`src/rtl/seg7_scan_mux.sv`:
```
// Time-multiplexed seven-segment driver: scans a double-buffered nibble
// vector across NUM_DIGITS common-anode digits with PWM brightness,
// per-digit blanking/decimal points and a frame_done strobe.
module seg7_scan_mux #(
   parameter int unsigned NUM_DIGITS  = 4,
   parameter int unsigned REFRESH_DIV = 50000,
   parameter int unsigned DUTY_BITS   = 3
) (
   input  logic                      clk,
   input  logic                      reset,
   input  logic [4*NUM_DIGITS-1:0]   digit_data,
   input  logic [NUM_DIGITS-1:0]     dp_in,
   input  logic [NUM_DIGITS-1:0]     blank,
   input  logic                      load,
   input  logic [DUTY_BITS-1:0]      brightness,
   output logic [NUM_DIGITS-1:0]     ENABLE,
   output logic [6:0]                LEDOUT,
   output logic                      DP,
   output logic                      frame_done
);

   localparam int unsigned SLOT_W  = (REFRESH_DIV > 1) ? $clog2(REFRESH_DIV) : 1;
   localparam int unsigned SUB_LEN = REFRESH_DIV >> DUTY_BITS;
   localparam int unsigned SUB_W   = (SUB_LEN > 1) ? $clog2(SUB_LEN) : 1;
   localparam int unsigned IDX_W   = (NUM_DIGITS > 1) ? $clog2(NUM_DIGITS) : 1;

   localparam logic [SLOT_W-1:0] SLOT_LAST = SLOT_W'(REFRESH_DIV - 1);
   localparam logic [SUB_W-1:0]  SUB_LAST  = SUB_W'(SUB_LEN - 1);
   localparam logic [IDX_W-1:0]  IDX_LAST  = IDX_W'(NUM_DIGITS - 1);

   // One displayable frame: nibbles, decimal points and blank mask.
   typedef struct packed {
      logic [4*NUM_DIGITS-1:0] data;
      logic [NUM_DIGITS-1:0]   dp;
      logic [NUM_DIGITS-1:0]   blank;
   } frame_t;

   logic [SLOT_W-1:0]    slot_cnt;
   logic [SUB_W-1:0]     sub_cnt;
   logic [DUTY_BITS-1:0] subphase;
   logic [IDX_W-1:0]     digit_idx;
   logic [DUTY_BITS-1:0] bright_q;
   frame_t               hold;
   frame_t               disp;

   logic                 frame_evt_c;
   logic [DUTY_BITS-1:0] bright_eff_c;
   frame_t               load_frame_c;
   logic [3:0]           nib_c;
   logic                 lit_c;
   logic [NUM_DIGITS-1:0] en_c;
   logic [6:0]           led_c;
   logic                 dp_c;

   // Active-low hex decode, segments ordered {g,f,e,d,c,b,a}.
   function automatic logic [6:0] seg_decode(input logic [3:0] nib);
      logic [6:0] seg;
      seg = 7'h7F;
      case (nib)
         4'h0: seg = 7'h40;
         4'h1: seg = 7'h79;
         4'h2: seg = 7'h24;
         4'h3: seg = 7'h30;
         4'h4: seg = 7'h19;
         4'h5: seg = 7'h12;
         4'h6: seg = 7'h02;
         4'h7: seg = 7'h78;
         4'h8: seg = 7'h00;
         4'h9: seg = 7'h10;
         4'hA: seg = 7'h08;
         4'hB: seg = 7'h03;
         4'hC: seg = 7'h46;
         4'hD: seg = 7'h21;
         4'hE: seg = 7'h06;
         4'hF: seg = 7'h0E;
      endcase
      return seg;
   endfunction

   // Frame event, brightness in effect for this sub-phase, incoming frame.
   always_comb begin
      frame_evt_c  = (slot_cnt == SLOT_LAST) && (digit_idx == IDX_LAST);
      bright_eff_c = (sub_cnt == '0) ? brightness : bright_q;
      load_frame_c = {digit_data, dp_in, blank};
   end

   // Slot, sub-phase and digit counters; subphase tracks slot_cnt / SUB_LEN.
   always_ff @(posedge clk or negedge reset) begin
      if (!reset) begin
         slot_cnt  <= '0;
         sub_cnt   <= '0;
         subphase  <= '0;
         digit_idx <= '0;
      end else if (slot_cnt == SLOT_LAST) begin
         slot_cnt  <= '0;
         sub_cnt   <= '0;
         subphase  <= '0;
         digit_idx <= (digit_idx == IDX_LAST) ? '0 : digit_idx + IDX_W'(1);
      end else begin
         slot_cnt <= slot_cnt + SLOT_W'(1);
         if (sub_cnt == SUB_LAST) begin
            sub_cnt  <= '0;
            subphase <= subphase + DUTY_BITS'(1);
         end else begin
            sub_cnt <= sub_cnt + SUB_W'(1);
         end
      end
   end

   // Brightness is frozen for the remainder of each sub-phase.
   always_ff @(posedge clk or negedge reset) begin
      if (!reset) bright_q <= '0;
      else        bright_q <= bright_eff_c;
   end

   // Holding register takes any load; display register swaps only at frame end.
   always_ff @(posedge clk or negedge reset) begin
      if (!reset) begin
         hold       <= '0;
         disp       <= '0;
         frame_done <= 1'b0;
      end else begin
         if (load)        hold <= load_frame_c;
         if (frame_evt_c) disp <= load ? load_frame_c : hold;
         frame_done <= frame_evt_c;
      end
   end

   // Current digit's drive; everything dark when the digit is off.
   always_comb begin
      en_c  = '1;
      led_c = 7'h7F;
      dp_c  = 1'b1;
      nib_c = disp.data[{digit_idx, 2'b00} +: 4];
      lit_c = (subphase <= bright_eff_c) && !disp.blank[digit_idx];
      if (lit_c) begin
         en_c[digit_idx] = 1'b0;
         led_c           = seg_decode(nib_c);
         dp_c            = ~disp.dp[digit_idx];
      end
   end

   // Registered pad drive.
   always_ff @(posedge clk or negedge reset) begin
      if (!reset) begin
         ENABLE <= '1;
         LEDOUT <= 7'h7F;
         DP     <= 1'b1;
      end else begin
         ENABLE <= en_c;
         LEDOUT <= led_c;
         DP     <= dp_c;
      end
   end

endmodule

```
`config.mk`:
```
export PLATFORM = asap7
export DESIGN_NAME = seg7_scan_mux
export DESIGN_NICKNAME = d
export VERILOG_FILES = /design/src/rtl/seg7_scan_mux.sv
export SDC_FILE = /design/constraint.sdc
export NUM_CORES = 1
export LEC_CHECK = 0
export BUFFER_PORTS_ARGS = -buffer_cell BUFx2_ASAP7_75t_R
export CAP_MARGIN = 20
export CORE_AREA = 1.2 1.2 12 12.2
export CORNER = TC
export DETAILED_ROUTE_END_ITERATION = 10
export DIE_AREA = 0 0 13.2 13.4
export GPL_ROUTABILITY_DRIVEN = 0
export PLACE_DENSITY = 0.81
export SLEW_MARGIN = 25
export SYNTH_ARGS = -nofsm -noshare
export SYNTH_HDL_FRONTEND = slang
export SYNTH_SLANG_ARGS = --single-unit
```
`constraint.sdc`:
```
# times in ps, capacitances in fF
create_clock -name clk -period 420 [get_ports clk]
set_clock_uncertainty 20 [all_clocks]
set_input_delay 21 -clock clk [delete_from_list [all_inputs] [get_ports clk]]
set_output_delay 21 -clock clk [all_outputs]
set_load 3 [all_outputs]
```
==> results.json, run 1 <==
{
  "grt_pass1_wl_um": 1944,
  "power-per-cell-area_nw_per_um2": 4763,
  "seq_area_frac_synth_pct": 54.82,
  "required_ps": 450,
  "avgSynthCellArea_sq_um": 0.1602,
  "ys_seq_elements": 98,
  "htree_levels": 3,
  "core.rowCount": 40,
  "crit_top_cell": "OR4x1",
  "vias": 4518,
  "first_iter_violations": 154,
  "die_w_um": 13.20,
  "clock_sinks": 98,
  "rr_endpoint": "disp[16]",
  "finalCritPeriodShare_pct": 90.79,
  "path_delay_family": "simple AND/OR/NAND/NOR gates",
  "grt_pass1_vias": 4227,
  "r2r_start": "slot_cnt[0]",
  "dr_wl_m3_um": 579,
  "die_height_um": 13.40,
  "cts_buffer_depth": 2,
  "final_antenna_net_count": 0,
  "end_kind": "flop",
  "syn-cell-area_sq_um": 67.77,
  "holdPathEnd": "hold[5]",
  "path_clk_slew_ps": 30,
  "setup_tns_ps": 0,
  "cts_root_buf": "BUFx4",
  "wl_m4_um": 104,
  "cts_tree": "done",
  "final-setup-viol-count": 0,
  "viasPerCell": 6.198,
  "syn_to_final_growth_pct": 25.00,
  "cp-start-kind": "flop",
  "yosys.area.top_type": "DFFASRHQNx1",
  "grt_util_all_layers_pct": 8.152,
  "drive_above_1_share_pct": 41.60,
  "arrival_ps": 411,
  "final_common_cell": "BUFx2",
  "synth.distinct_cells": 28,
  "slew_violations": 0,
  "grt_overflow": 0,
  "grt_max_degree": 66,
  "crit_fanout": 32,
  "numCtsBuffers": 9,
  "hold_buffers": 83,
  "synth.top_cells.by_area": "DFFASRHQNx1 55%, OA21x2 8.0%, NAND2x1 6.8%, OR4x1 3.2%, XOR2x2 3.1%",
  "clock_latency_ps": 66,
  "route.detailed.drc": 0,
  "holdCritStartpoint": "dp_in[1]",
  "holdWs_ps": 5.070,
  "crit_path_top_delay_cell": "DFFASRHQNx1",
  "grt_setup_unrepaired": "false",
  "maxCapViolCount": 0,
  "io_pins": 43,
  "cts_resized": 0,
  "portBuffers": 42,
  "dp_cells": 629,
  "fmax_ghz": 2.623,
  "first_pass_iters": 3,
  "r2r_cells": 6,
  "final_cell_mix": "125 x BUFx2, 98 x DFFASRHQNx1, 98 x TIEHIx1",
  "period_needed_ps": 381.3,
  "path_buf_inv": 1,
  "status": "finished clean",
  "fin_nets": 674,
  "synth_top_area_share_pct": 54.82,
  "hpwlAfterDp_um": 739.7,
  "leakagePower_nw": 65.84,
  "final_util_pct": 72.99,
  "max_stage_delay_ps": 80,
  "hold_viol": 0,
  "ys_warn_count": 1,
  "hold_depth": 5,
  "worst_slew_pin_slew_ps": 203.6,
  "core-area_sq_um": 116.1,
  "start_util_pct": 58.39,
  "die_area_sq_um": 176.9,
  "netlist_instances": 423,
  "reg2reg_setup_slack_ps": 39,
  "final_cells": 729,
  "wl_m2_um": 422,
  "antenna_cells": 0,
  "wl_um": 1130,
  "worstSetupPathType": "flop to flop",
  "slew_headroom_pct": 36.39,
  "holdCritPathClass": "input port to flop",
  "path_cells": "OR4x1 > OR4x1 > OR3x1 > BUFx6f > NAND2x1 > OA21x2",
  "wl_per_cell_um": 1.550,
  "postCtsSetupRepairBufs": 0,
  "peakVddDrop_v": 0.002442
}
-- flip-flops by register name (all words and copies together), names as in the netlist --
register    cells
DP              1
ENABLE          4
LEDOUT          7
bright_q        3
digit_idx       2
disp           24
frame_done      1
hold           24
slot_cnt       16
sub_cnt        13
subphase        3
-- area by class of cell --
class / count / area (sq um)
tap: 80 / 2.333
multi-input combinational: 272 / 27.75
sequential: 98 / 37.15
timing repair buffer: 131 / 9.812
clock inverter: 4 / 0.3937
inverter: 34 / 1.516
tie: 98 / 4.287
fill: 567 / 31.35
clock buffer: 12 / 1.473
-- through the flow --
step | setup WS (ps) | total power (W) | instance area, sq um
after detailed placement | 47.24 | 0.0002287 | 76.72
after CTS | 42.43 | 0.0004031 | 84.64
after floorplan | 59.43 | 0.0002168 | 72.01
after global placement | 51.80 | 0.0002282 | 76.72
final | 38.69 | 0.0004035 | 84.71
after global routing | 28.74 | 0.0004163 | 84.71
-- routing by layer --
| layer | track usage [%] | up-vias | share of wire, % |
|---|---|---|---|
| M2 | 18.74 | 2494 | 37 |
| M3 | 16.51 | 240 | 51 |
| M1 | - | 1762 | - |
| M7 | 0 | - | 0 |
| M5 | 2.054 | 0 | 2.1 |
| M6 | 0 | 0 | 0 |
| M4 | 2.672 | 22 | 9.2 |
-- worst max path at each step --
stage	startpoint	cells past startpoint	slack, ps	end
floorplan	slot_cnt[0]	6	59	slot_cnt[15]
global placement	slot_cnt[0]	6	52	slot_cnt[15]
detailed placement	slot_cnt[0]	6	47	slot_cnt[15]
CTS	slot_cnt[0]	6	42	slot_cnt[15]
global route	slot_cnt[0]	6	29	disp[2]
finish	slot_cnt[0]	6	39	disp[16]
-- kinds of logic after synthesis --
logic type / synth area share, %
and+or+nand+nor: 22.05
DFF: 54.82
AOI/OAI and AO/OA: 14.44
buffers and inverters: 4.174
xor gates and xnor gates: 4.260
adders and majority gates: 0.1936
other: 0.06454
-- cell usage after synthesis --
cell and number:
AND2x2 20, AND2x4 1, AND3x1 22, AND4x1 4, AO211x2 2, AO21x1 5
AOI21x1 2, AOI221x1 1, BUFx2 17, BUFx3 1, DFFASRHQNx1 98, INVx1 33
INVx2 1, MAJx2 1, NAND2x1 53, NAND3x1 1, NOR2x1 8, NOR3x1 1
OA211x2 11, OA21x2 53, OAI21x1 15, OR2x2 15, OR3x1 17, OR4x1 21
OR5x1 1, TIEHIx1 1, XNOR2x2 5, XOR2x2 13
-- power breakdown --
| part | switching, W | internal, W | leakage, nW |
|---|---|---|---|
| sequential | 0.00000300 | 0.000187 | 15.8 |
| clock | 0.0000943 | 0.0000701 | 2.34 |
| combinational | 0.0000252 | 0.0000236 | 47.7 |
| total | 0.000123 | 0.000281 | 65.8 |
-- worst min-delay path: cells and delay by family --
family / cells / cell delay [ps]
compound gates: 1 / 23
buf+inv: 4 / 66
No activity file was read; power rests on OpenSTA's default activity.
==> inputs of run 2 (changes only) <==
--- a/config.mk
+++ b/config.mk
@@ -6,13 +6,12 @@
 export NUM_CORES = 1
 export LEC_CHECK = 0
 export BUFFER_PORTS_ARGS = -buffer_cell BUFx2_ASAP7_75t_R
-export CAP_MARGIN = 20
-export CORE_AREA = 1.2 1.2 12 12.2
+export CORE_AREA = 1.2 1.2 16.4 16.6
 export CORNER = TC
 export DETAILED_ROUTE_END_ITERATION = 10
-export DIE_AREA = 0 0 13.2 13.4
+export DIE_AREA = 0 0 17.6 17.8
 export GPL_ROUTABILITY_DRIVEN = 0
-export PLACE_DENSITY = 0.81
+export PLACE_DENSITY = 0.48
 export SLEW_MARGIN = 25
 export SYNTH_ARGS = -nofsm -noshare
 export SYNTH_HDL_FRONTEND = slang
==> results.json, run 2 (synthesis gave the netlist of run 1 again) <==
{
  "cp-start-kind": "flop",
  "clock_sinks": 98,
  "numCtsBuffers": 9,
  "wl_per_cell_um": 1.545,
  "holdCritPathClass": "input port to async pin",
  "slew_violations": 0,
  "fin_nets": 676,
  "route.detailed.drc": 0,
  "rr_endpoint": "slot_cnt[15]",
  "first_pass_iters": 3,
  "largestRegisters": "disp x24, hold x24, slot_cnt x16",
  "r2r_cells": 6,
  "first_iter_violations": 161,
  "clock_latency_ps": 66,
  "holdWs_ps": 4.083,
  "cts_tree": "done",
  "worstSetupPathType": "flop to flop",
  "grt_pass1_vias": 4214,
  "arrival_ps": 412,
  "reg2reg_setup_slack_ps": 38,
  "vias": 4425,
  "grt_util_all_layers_pct": 4.764,
  "hold_viol": 0,
  "final-setup-viol-count": 0,
  "grt_pass1_wl_um": 1974,
  "slew_headroom_pct": 35.00,
  "cts_resized": 0,
  "crit_end": "slot_cnt[15]",
  "final_antenna_net_count": 0,
  "leakagePower_nw": 65.58,
  "die_height_um": 17.80,
  "htree_levels": 3,
  "required_ps": 450,
  "setup_tns_ps": 0,
  "hpwlAfterDp_um": 839.4,
  "die_area_sq_um": 313.3,
  "drive_above_1_share_pct": 41.78,
  "startpoint": "slot_cnt[0]",
  "crit_fanout": 6,
  "status": "finished clean",
  "cts_buffer_depth": 2,
  "final_cells": 763,
  "grt_setup_unrepaired": "false",
  "peakVddDrop_v": 0.001332,
  "dp_cells": 663,
  "core-area_sq_um": 228.6,
  "io_pins": 43,
  "core.rowCount": 56,
  "hold_buffers": 83,
  "cts_root_buf": "BUFx4",
  "start_util_pct": 29.64,
  "end_kind": "flop",
  "power-per-cell-area_nw_per_um2": 4608,
  "maxCapViolCount": 0,
  "fmax_ghz": 2.620,
  "r2r_start": "slot_cnt[0]",
  "period_needed_ps": 381.6,
  "final_common_cell": "BUFx2",
  "portBuffers": 42,
  "grt_max_degree": 66,
  "antenna_cells": 0,
  "finalCritPeriodShare_pct": 90.87,
  "final_cell_mix": "125 x BUFx2, 98 x DFFASRHQNx1, 98 x TIEHIx1",
  "viasPerCell": 5.799,
  "syn_to_final_growth_pct": 26.25,
  "die_w_um": 17.60,
  "grt_overflow": 0,
  "path_clk_slew_ps": 29,
  "wl_um": 1179,
  "worst_slew_pin_slew_ps": 208.0,
  "postCtsSetupRepairBufs": 0
}
## run 2: area by class of cell
class                      instances  area (sq um)
clock inverter                     5        0.4520
tap                              112         3.266
inverter                          34         1.516
clock buffer                      11         1.268
sequential                        98         37.15
timing repair buffer             133         9.871
multi-input combinational        272         27.75
fill                            1127         143.1
tie                               98         4.287
## run 2: critical path, cell delays in order (launching register included)
cell and delay [ps]:
DFFASRHQNx1 80, OR4x1 62, OR4x1 59, OR4x1 52
OR3x1 37, XOR2x2 36, AND2x4 18
## run 2: where the power goes
part	total, W	switching (W)	internal (W)
Clock	0.000156	0.0000948	0.0000610
Sequential	0.000190	0.00000289	0.000187
Combinational	0.0000482	0.0000246	0.0000235
Total	0.000394	0.000122	0.000272
## run 2: metal layers
| metal | up-vias | routed length [um] | track usage, % |
|---|---|---|---|
| M7 | - | 0 | 0 |
| M6 | 0 | 0 | 0 |
| M5 | 0 | 42 | 2.002 |
| M4 | 32 | 56 | 1.210 |
| M3 | 131 | 539 | 8.721 |
| M2 | 2496 | 540 | 11.62 |
| M1 | 1766 | - | - |
## run 2: how the worst min path moves through the flow
stage | end
after floorplan | DP
after CTS | hold[15]
after global placement | sub_cnt[11]
after global routing | hold[15]
after detailed placement | sub_cnt[11]
final | slot_cnt[14]
## run 2: stage by stage
stage / total power (W) / setup slack, ps / instance area [sq um] / utilization, %
3_5_place_dp: 0.0002293 / 45.89 / 77.71 / 33.99
3_3_place_gp: 0.0002290 / 49.71 / 77.71 / 33.99
2_1_floorplan: 0.0002168 / 59.43 / 72.01 / -
5_1_grt: 0.0004112 / 30.93 / 85.56 / 37.42
4_1_cts: 0.0003992 / 38.31 / 85.48 / 37.39
6_report: 0.0003942 / 38.36 / 85.56 / 37.42
==> inputs of run 3 (changes only) <==
--- a/config.mk
+++ b/config.mk
@@ -6,12 +6,13 @@
 export NUM_CORES = 1
 export LEC_CHECK = 0
 export BUFFER_PORTS_ARGS = -buffer_cell BUFx2_ASAP7_75t_R
-export CORE_AREA = 1.2 1.2 16.4 16.6
+export CORE_AREA = 1.2 1.2 11.8 12
 export CORNER = TC
+export CTS_BUF_LIST = BUFx4_ASAP7_75t_R BUFx8_ASAP7_75t_R
 export DETAILED_ROUTE_END_ITERATION = 10
-export DIE_AREA = 0 0 17.6 17.8
+export DIE_AREA = 0 0 13 13.2
 export GPL_ROUTABILITY_DRIVEN = 0
-export PLACE_DENSITY = 0.48
+export PLACE_DENSITY = 0.84
 export SLEW_MARGIN = 25
 export SYNTH_ARGS = -nofsm -noshare
 export SYNTH_HDL_FRONTEND = slang
==> results.json, run 3 (synthesis gave the netlist of run 1 again) <==
{
  "wl_per_cell_um": 1.588,
  "final_util_pct": 75.99,
  "setup_ws_ps": 38.41,
  "hold_viol": 0,
  "htree_levels": 3,
  "final-setup-viol-count": 0,
  "cp-start-kind": "flop",
  "first_pass_iters": 3,
  "period_needed_ps": 381.6,
  "core.rowCount": 39,
  "finalCritPeriodShare_pct": 90.85,
  "grt_util_all_layers_pct": 8.597,
  "final_antenna_net_count": 0,
  "fin_nets": 673,
  "clock_sinks": 98,
  "arrival_ps": 410,
  "largestRegisters": "disp x24, hold x24, slot_cnt x16",
  "maxCapViolCount": 0,
  "setup_tns_ps": 0,
  "route.detailed.drc": 0,
  "worst_slew_pin_slew_ps": 207.5,
  "cts_root_buf": "BUFx4",
  "nFillCells": 524,
  "path_clk_slew_ps": 29,
  "viasPerCell": 6.320,
  "io_pins": 43,
  "cts_buffer_depth": 2,
  "crit_fanout": 34,
  "start_util_pct": 61.12,
  "status": "finished clean",
  "place_ws_ps": 47.08,
  "power.total_w": 0.0003855,
  "fmax_ghz": 2.621,
  "leakagePower_nw": 65.33,
  "syn_to_final_growth_pct": 24.33,
  "grt_pass1_wl_um": 1980,
  "wl_um": 1153,
  "die_height_um": 13.20,
  "peakVddDrop_v": 0.002368,
  "grt_overflow": 0,
  "slew_headroom_pct": 35.16,
  "die_area_sq_um": 171.6,
  "slew_violations": 0,
  "end_kind": "flop",
  "die_w_um": 13,
  "grt_setup_unrepaired": "false",
  "core-area_sq_um": 110.9,
  "final_cell_mix": "123 x BUFx2, 98 x DFFASRHQNx1, 98 x TIEHIx1",
  "first_iter_violations": 137,
  "cts_resized": 0,
  "antenna_cells": 0,
  "hold_buffers": 82,
  "drive_above_1_share_pct": 41.51,
  "hpwlAfterDp_um": 755,
  "grt_pass1_vias": 4262,
  "grt_max_degree": 49,
  "required_ps": 448,
  "clock_latency_ps": 65,
  "holdCritPathClass": "input port to async pin",
  "final_common_cell": "BUFx2",
  "numCtsBuffers": 9,
  "portBuffers": 42,
  "power-per-cell-area_nw_per_um2": 4575,
  "postCtsSetupRepairBufs": 0,
  "vias": 4588,
  "cts_tree": "done",
  "worstSetupPathType": "flop to flop"
}
-- run 3: critical path, cell delays in order (launching register included) --
cell         delay (ps)
DFFASRHQNx1          81
OR4x1                62
OR4x1                49
OR3x1                55
BUFx6f               43
NAND2x1              20
OA21x2               24
-- run 3: cell type report --
| cell class | count | area [sq um] | area share [%] |
|---|---|---|---|
| inverter | 34 | 1.516 | 1.800 |
| clock buffer | 10 | 1.094 | 1.298 |
| timing repair buffer | 130 | 9.696 | 11.51 |
| clock inverter | 6 | 0.4957 | 0.5883 |
| tap | 78 | 2.274 | 2.699 |
| multi-input combinational | 272 | 27.75 | 32.93 |
| tie | 98 | 4.287 | 5.087 |
| sequential | 98 | 37.15 | 44.09 |
-- run 3: final timing paths --
| path | startpoint | end | slack (ps) | cells past startpoint |
|---|---|---|---|---|
| max in group asynchronous | reset | digit_idx[1] | 248 | 5 |
| min | reset | slot_cnt[6] | 1 | 4 |
| min in group clk | brightness[1] | bright_q[1] | 5 | 4 |
| max | slot_cnt[0] | disp[11] | 38 | 6 |
| min reg2reg | slot_cnt[0] | slot_cnt[0] | 44 | 0 |
| max reg2reg | slot_cnt[0] | disp[11] | 38 | 6 |
-- run 3: per-stage QoR --
step,instances,hold slack [ps],cell area [sq um]
finish,726,1.317,84.26
global route,726,1.613,84.26
CTS,726,1.376,84.26
detailed placement,628,29.44,76.69
global placement,628,29.70,76.69
floorplan,520,-25.67,72.01
-- run 3: power breakdown --
part           internal (W)  leakage [nW]  switching, W
Clock             0.0000533          1.88     0.0000935
Sequential         0.000187          15.8    0.00000301
Combinational     0.0000232          47.7     0.0000252
-- run 3: routing by layer --
| metal | GRT usage [%] | wire [um] | vias to the layer above |
|---|---|---|---|
| M6 | 0 | 0 | 0 |
| M2 | 21.01 | 433 | 2565 |
| M1 | - | - | 1760 |
| M4 | 1.831 | 102 | 27 |
| M7 | 0 | 0 | - |
| M3 | 16.66 | 583 | 236 |
| M5 | 2.949 | 33 | 0 |
